### config.mk
export PLATFORM = ihp-sg13g2
export DESIGN_NAME = reverb_tap_scheduler
export DESIGN_NICKNAME = d
export VERILOG_FILES = /design/src/rtl/reverb_pkg.sv /design/src/rtl/reverb_tap_scheduler.sv
export SDC_FILE = /design/constraint.sdc
export NUM_CORES = 1
export LEC_CHECK = 0
export ABC_AREA = 1
export BUFFER_PORTS_ARGS = -buffer_cell sg13g2_buf_2
export CAP_MARGIN = 20
export CORE_AREA = 18 18 215 218
export CTS_BUF_LIST = sg13g2_buf_8
export DETAILED_ROUTE_END_ITERATION = 8
export DIE_AREA = 0 0 233 236
export PLACE_DENSITY = 0.61
export SYNTH_ARGS = -nofsm -noshare
export SYNTH_HDL_FRONTEND = slang
export SYNTH_SLANG_ARGS = --single-unit
### constraint.sdc
create_clock -name clk -period 6 [get_ports clk]
set_input_delay 0.9 -clock clk [delete_from_list [all_inputs] [get_ports clk]]
set_output_delay 0.9 -clock clk [all_outputs]
set_load 0.02 [all_outputs]
### src/rtl/reverb_pkg.sv
// -----------------------------------------------------------------------------
// reverb_pkg
// Shared definitions for the Reverb tap scheduler.
//   REVERB_ADDR_W   : default delay-line address width (depth = 2^ADDR_W)
//   REVERB_DATA_W   : default signed sample width
//   REVERB_NUM_TAPS : number of tap reads per sample
//   state_t         : scheduler sequence states
// -----------------------------------------------------------------------------
package reverb_pkg;

  localparam int REVERB_ADDR_W   = 12;
  localparam int REVERB_DATA_W   = 16;
  localparam int REVERB_NUM_TAPS = 3;

  // One RAM slot per state: a write, three reads, then a result/update slot.
  typedef enum logic [2:0] {
    IDLE = 3'd0,
    WR   = 3'd1,
    RD1  = 3'd2,
    RD2  = 3'd3,
    RD3  = 3'd4,
    DONE = 3'd5
  } state_t;

endpackage

### src/rtl/reverb_tap_scheduler.sv
// -----------------------------------------------------------------------------
// reverb_tap_scheduler
// Time-multiplexes one single-port synchronous delay-line RAM between the
// per-sample write and three delayed tap reads. Each accepted sample is
// written at a circular write pointer; the three taps are then read back at
// (wr_ptr - delay) and presented together with a one-cycle taps_valid pulse.
//
// Ports:
//   clk           system clock
//   rst_          synchronous, active-low reset
//   sample_valid  one-cycle strobe, sample_in valid (ignored while busy)
//   sample_in     signed input sample
//   delay_time_k  tap k delay in samples (latched on acceptance)
//   mem_addr      RAM address
//   mem_we        RAM write enable
//   mem_wdata     RAM write data
//   mem_rdata     RAM read data, valid one cycle after the address
//   tapk_out      delayed sample for tap k
//   taps_valid    one-cycle pulse, tap outputs just updated
//   busy          sequence in progress
//   overrun       sticky: a sample arrived while busy and was dropped
// -----------------------------------------------------------------------------
module reverb_tap_scheduler
  import reverb_pkg::*;
#(
  parameter int ADDR_W = REVERB_ADDR_W,
  parameter int DATA_W = REVERB_DATA_W
) (
  input  logic              clk,
  input  logic              rst_,
  input  logic              sample_valid,
  input  logic [DATA_W-1:0] sample_in,
  input  logic [ADDR_W-1:0] delay_time_1,
  input  logic [ADDR_W-1:0] delay_time_2,
  input  logic [ADDR_W-1:0] delay_time_3,
  output logic [ADDR_W-1:0] mem_addr,
  output logic              mem_we,
  output logic [DATA_W-1:0] mem_wdata,
  input  logic [DATA_W-1:0] mem_rdata,
  output logic [DATA_W-1:0] tap1_out,
  output logic [DATA_W-1:0] tap2_out,
  output logic [DATA_W-1:0] tap3_out,
  output logic              taps_valid,
  output logic              busy,
  output logic              overrun
);

  // ---------------------------------------------------------------------------
  // State
  // ---------------------------------------------------------------------------
  state_t                                    state_reg;
  logic [ADDR_W-1:0]                         wr_ptr_reg;
  logic [ADDR_W-1:0]                         fill_cnt_reg;
  logic [DATA_W-1:0]                         sample_reg;
  logic [REVERB_NUM_TAPS-1:0][ADDR_W-1:0]    dly_reg;
  logic [REVERB_NUM_TAPS-1:0]                tap_ok_reg;
  logic [1:0][DATA_W-1:0]                    hold_reg;
  logic [REVERB_NUM_TAPS-1:0][DATA_W-1:0]    tap_reg;
  logic                                      taps_valid_reg;
  logic                                      overrun_reg;

  // ---------------------------------------------------------------------------
  // Per-tap helpers
  // ---------------------------------------------------------------------------
  logic [REVERB_NUM_TAPS-1:0][ADDR_W-1:0]    dly_in;
  logic [REVERB_NUM_TAPS-1:0][ADDR_W-1:0]    rd_addr;
  logic [REVERB_NUM_TAPS-1:0]                tap_ok_next;
  logic [REVERB_NUM_TAPS-1:0][DATA_W-1:0]    rdata_gated;

  assign dly_in = {delay_time_3, delay_time_2, delay_time_1};

  generate
    for (genvar gi = 0; gi < REVERB_NUM_TAPS; gi++) begin : g_tap
      // A tap may only reach back over samples actually written since reset;
      // fill_cnt counts those, so a longer delay would read stale RAM.
      assign tap_ok_next[gi] = (dly_in[gi] <= fill_cnt_reg);

      // wr_ptr still points at the slot of the current sample during the
      // reads, so delay 0 returns the sample just written. Wraps naturally.
      assign rd_addr[gi] = wr_ptr_reg - dly_reg[gi];

      assign rdata_gated[gi] = tap_ok_reg[gi] ? mem_rdata : '0;
    end
  endgenerate

  // ---------------------------------------------------------------------------
  // Sequencer
  // ---------------------------------------------------------------------------
  always_ff @(posedge clk) begin
    if (!rst_) begin
      state_reg      <= IDLE;
      wr_ptr_reg     <= '0;
      fill_cnt_reg   <= '0;
      sample_reg     <= '0;
      dly_reg        <= '0;
      tap_ok_reg     <= '0;
      hold_reg       <= '0;
      tap_reg        <= '0;
      taps_valid_reg <= 1'b0;
      overrun_reg    <= 1'b0;
    end else begin
      taps_valid_reg <= 1'b0;

      // Any strobe outside IDLE (including DONE) is dropped.
      if (sample_valid && (state_reg != IDLE)) begin
        overrun_reg <= 1'b1;
      end

      case (state_reg)
        IDLE: begin
          if (sample_valid) begin
            sample_reg <= sample_in;
            dly_reg    <= dly_in;
            tap_ok_reg <= tap_ok_next;
            state_reg  <= WR;
          end
        end

        WR:  state_reg <= RD1;

        RD1: state_reg <= RD2;

        // Read data arrives one cycle after its address: the RD1 read lands
        // here, the RD2 read lands in RD3, the RD3 read lands in DONE.
        RD2: begin
          hold_reg[0] <= rdata_gated[0];
          state_reg   <= RD3;
        end

        RD3: begin
          hold_reg[1] <= rdata_gated[1];
          state_reg   <= DONE;
        end

        // All three outputs change on the same edge so the mixer never sees
        // a mix of old and new taps.
        DONE: begin
          tap_reg        <= {rdata_gated[2], hold_reg[1], hold_reg[0]};
          wr_ptr_reg     <= wr_ptr_reg + ADDR_W'(1);
          if (fill_cnt_reg != '1) begin
            fill_cnt_reg <= fill_cnt_reg + ADDR_W'(1);
          end
          taps_valid_reg <= 1'b1;
          state_reg      <= IDLE;
        end

        default: state_reg <= IDLE;
      endcase
    end
  end

  // ---------------------------------------------------------------------------
  // RAM port, decoded from the registered state
  // ---------------------------------------------------------------------------
  always_comb begin
    mem_we    = 1'b0;
    mem_addr  = wr_ptr_reg;
    mem_wdata = sample_reg;
    case (state_reg)
      WR:      mem_we   = 1'b1;
      RD1:     mem_addr = rd_addr[0];
      RD2:     mem_addr = rd_addr[1];
      RD3:     mem_addr = rd_addr[2];
      default: ;
    endcase
  end

  // ---------------------------------------------------------------------------
  // Outputs
  // ---------------------------------------------------------------------------
  assign tap1_out   = tap_reg[0];
  assign tap2_out   = tap_reg[1];
  assign tap3_out   = tap_reg[2];
  assign taps_valid = taps_valid_reg;
  assign busy       = (state_reg != IDLE);
  assign overrun    = overrun_reg;

endmodule

# --- Word level (Yosys, flattened, before mapping) ---
# Index checks and enable logic that the tools add are counted.
# W data, S select, Z words.
word_totals:
  ff_bits: 164
  inputBits: 71
  output_inout_bits: 80
  word_cells: 43
classes:
  n_addsub: 5
  n_lt_le_gt_ge: 3
  eq_ne: 7
  n_mux: 8
  reduce_logical: 5
op_table:
  columns: ["cell", "count"]
  rows:
  - ["$mux W16", 3]
  - ["$le A12 B12 Y1", 3]
  - ["$pmux W12 S3", 1]
  - ["$sub A12 B12 Y12", 3]
  - ["$add A12 B1 Y12 const B", 2]
  - ["$pmux W3 S5", 1]
  - ["$ne A12 B12 Y1 const B", 1]
  - ["$eq A3 B2 Y1 const B", 2]
  - ["$eq A3 B3 Y1 const B", 2]
  - ["$reduce_and A2 Y1", 2]
  - ["$eq A3 B1 Y1 const B", 1]
  - ["$logic_not A3 Y1", 1]
  - ["$mux W3", 1]
  - ["$reduce_bool A3 Y1", 1]
  - ["$mux W1", 2]
  - ["$ne A2 B2 Y1 const B", 1]
  - ["$logic_and A1 B1 Y1", 1]

# --- Longest topological paths before layout ---
logic_depth:
  word_depth: 2
  mapped_depth: 24
  ltp_nobuf: 23

# --- Worst setup path after synthesis ---
# OpenSTA, ideal clock, no wires.
synth_path:
  kind: "reg-to-output"
  from: "register state_reg[1]"
  to: "output port mem_addr[11]"
  arrival_time_ns: 1.647
  required_time_ns: 5.100
  slack_ns: 3.453
  stages_incl_launch_ff: 24
  n_path_buf: 3
  path_cell_list: "dfrbpq_1 buf_8 nand3_1 buf_8 buf_16 nand3_1 nand2_2 xnor2_1 nor2b_2 nor2b_2 nand2_2 nand3_1 nand2_2 nand2_2 nand2_2 nand3_1 nand2_2 nand2_2 nand2_2 nand2_1 nand2_2 nand3_1 nand2_2 nand2_2"
synth_rtl:
  columns: ["element", "line", "source"]
  rows:
  - ["from (decl)", "reverb_tap_scheduler.sv:51", "state_t state_reg;"]
  - ["from (signal assigned)", "reverb_tap_scheduler.sv:91", "state_reg <= IDLE;"]
  - ["from (signal assigned)", "reverb_tap_scheduler.sv:115", "state_reg <= WR;"]
  - ["from (signal assigned)", "reverb_tap_scheduler.sv:119", "WR: state_reg <= RD1;"]
  - ["to (decl)", "reverb_tap_scheduler.sv:36", "output logic [ADDR_W-1:0] mem_addr,"]

# --- Worst setup path after layout ---
layout_path:
  from: "register state_reg[1]"
  to: "output port mem_addr[11]"
layout_via:
  elab_chain_len: 2
  elab_cells_between_ends: 4
  classes_between: "eq/ne (3); mux (1)"
layout_lines:
  columns: ["element", "line", "source"]
  rows:
  - ["$eq A3 B3 Y1 / $eq A3 B2 Y1 (equally long branches)", "reverb_tap_scheduler.sv:159", "case (state_reg)"]
  - ["$pmux W12 S3 (*)", "reverb_tap_scheduler.sv:159", null]
# Every way passes the cells marked *; elsewhere a longest branch is shown, timed or not.

==> results.json <==
{
  "drt_pass1_iterations": 5,
  "initial_core_util_pct": 39.6,
  "maxSlewViolCount": 0,
  "dp_slack_ps": 2980,
  "endpoint_kind": "output pin",
  "top_usage_layer": "Metal2",
  "fin_ws_ps": 2670,
  "syn_inst": 1030,
  "timing.fmax_mhz": 300,
  "total_power_w": 0.00282,
  "routed_wirelength_mm": 32.7,
  "drc_errors": 0,
  "die_height_um": 236,
  "cts_tree": "done",
  "holdWs_ps": 281,
  "final_cell_mix": "dfrbpq_1 (164), tiehi (164), inv_1 (156)",
  "synth-warning-count": 1,
  "ys_seq_area_share_pct": 52.6,
  "setup-tns-final_ps": 0,
  "yosys_most_used_dff": "dfrbpq_1",
  "crit_type": "register to output pin",
  "period_minus_slack_ps": 3330,
  "regToRegStartpoint": "state_reg[2]$_SDFFE_PN0P_",
  "clk_pin_slew_ps": 30,
  "synth_cell_types": 32,
  "drive_gt1_share_pct": 16.8,
  "grt_pass1_wl_mm": 50.2,
  "leakage_nw": 1300,
  "nets": 1480,
  "placementRows": 52,
  "first_iter_violations": 370,
  "dp_hpwl_mm": 26.6,
  "syn_area_um2": 15300,
  "grt_util_metal2_pct": 18.0,
  "coreArea_um2": 38600,
  "start_kind": "register",
  "post_drt_wl_per_cell_um": 23.2,
  "io_buffers": 150,
  "status": "finished with violations",
  "grt_pass1_vias": 7801,
  "vias_per_cell": 5.34,
  "clk_path_buf_depth": 3,
  "finalHoldViolCount": 0,
  "worstRegToRegCells": 16,
  "endpoint": "mem_addr[11]",
  "n_tap_cell": 0,
  "regToRegSetupSlack_ps": 4000,
  "fin_crit_sh_pct": 55.5,
  "crit_arrival_ps": 2430,
  "r2r-end": "wr_ptr_reg[11]$_SDFFE_PN0P_",
  "violations": "max-fanout violations",
  "cts_setup_buffers": 0,
  "fin_skew_ps": 5.44,
  "hold_buffers": 0,
  "cts_resized": 0,
  "syn_area_per_cell_um2": 14.8,
  "die_w_um": 233,
  "setup_viol": 0,
  "globalRouteTotalUtil_pct": 7.88,
  "worst_pin_slew_ps": 307,
  "dieArea_um2": 55000,
  "slew_headroom_pct": 87.8,
  "fanout_violations": 1,
  "startpoint": "state_reg[1]$_SDFFE_PN0P_",
  "clk_latency_ps": 300,
  "gp_congestion": 0.544,
  "numCtsBuffers": 49,
  "use_metal4_pct": 0.0805,
  "max_cap_viol_count": 0,
  "largest_reg_flops": 36,
  "diodes": 0,
  "antenna_found_initial": 0,
  "grt_remaining_overflow": 0,
  "rsz0062_at_grt": "no",
  "io-pin-count": 151,
  "synthToLayoutAreaGrowth_pct": 24.4,
  "fin_cells": 1411,
  "via_count": 7531,
  "postRouteAntennaNets": 0,
  "metal3_usage_pct": 13.9,
  "critPathMaxFanout": 8,
  "cts-root-buf": "buf_8",
  "placedCellCount": 1358,
  "h-tree-depth": 5,
  "grt_start_max_net_pins": 17,
  "clock-sinks": 164,
  "ys_seq_elements": 164,
  "powerDensity_nw_per_um2": 148,
  "ir_drop_mv": 3.15,
  "required_ps": 5100,
  "min_path_type": "register to register"
}
[Yosys cell counts (16+ instances only)]
library cell  number  area [um2]
a22oi_1           23         250
nand2_1           55         399
dfrbpq_1         164        8030
buf_1             56         406
o21ai_1          128        1160
nor2_1           117         849
inv_1            152         827
nand2_2           18         196
nor3_1            62         562
nand3_1           35         318
a21oi_1          132        1200
nand2b_1          16         145
[critical path, stage by stage (launching register included)]
cell and delay, ps:
dfrbpq_1 250, nand3_1 230, buf_1 180, inv_2 100, nor2_2 80, inv_4 40
buf_1 120, o21ai_1 90, nand2b_2 130, nand2_2 50, nand3_1 90, nand2_2 60
nand2_2 70, nand2_2 40, nand3_1 80, nand2_2 60, nand2_2 50, nand2_2 40
nand2_1 60, nand2_2 40, nand3_1 80, nand2_2 50, nand2_2 40, buf_2 100
[per-layer routing]
metal | wire length, um | vias up
Metal1 | - | 4123
Metal2 | 16100 | 3287
Metal3 | 15900 | 121
Metal4 | 677 | 0
Metal5 | 0 | -
[report_power, final]
part,total (W),switching [W],internal (W)
Combinational,0.000300,0.000193,0.000108
Sequential,0.00159,0.0000238,0.00157
Clock,0.000924,0.000324,0.000599
[cells by family after synthesis]
| logic type | share of synthesized area (%) |
|---|---|
| XOR/XNOR | 0.856 |
| buffers and inverters | 9.25 |
| AO/OA/AOI/OAI | 18.0 |
| flip-flops | 52.6 |
| AND/OR/NAND/NOR | 19.2 |
| other | 0.0475 |
[final cells by class]
cell class,count,area (um2)
Fill cell,2351,19600
Sequential cell,164,8030
Multi-Input combinational cell,647,5810
Timing Repair Buffer,227,1920
Tie cell,164,1190
Clock buffer,49,1160
Inverter,156,860
Clock inverter,4,21.8
[worst min-delay path by stage]
stage                                          from                   endpoint  slack [ps]  depth (start not counted)
after floorplan            dly_reg[12]$_SDFFE_PN0P_   dly_reg[12]$_SDFFE_PN0P_         260                          2
after global placement     hold_reg[8]$_SDFFE_PN0P_   tap1_out[8]$_SDFFE_PN0P_         270                          2
after detailed placement  hold_reg[24]$_SDFFE_PN0P_   tap2_out[8]$_SDFFE_PN0P_         280                          2
after CTS                  hold_reg[8]$_SDFFE_PN0P_   tap1_out[8]$_SDFFE_PN0P_         280                          2
after global routing      mem_wdata[0]$_SDFFE_PN0P_  mem_wdata[0]$_SDFFE_PN0P_         300                          2
final                      hold_reg[8]$_SDFFE_PN0P_   tap1_out[8]$_SDFFE_PN0P_         280                          2
[metrics by stage]
stage | instance area, um2 | util, %
final | 19000 | 49.2
after global routing | 19000 | 49.2
after CTS | 19000 | 49.2
after detailed placement | 17800 | 46.2
after global placement | 17800 | 46.2
after floorplan | 16400 | -
Power figures use the tool's default switching activity.
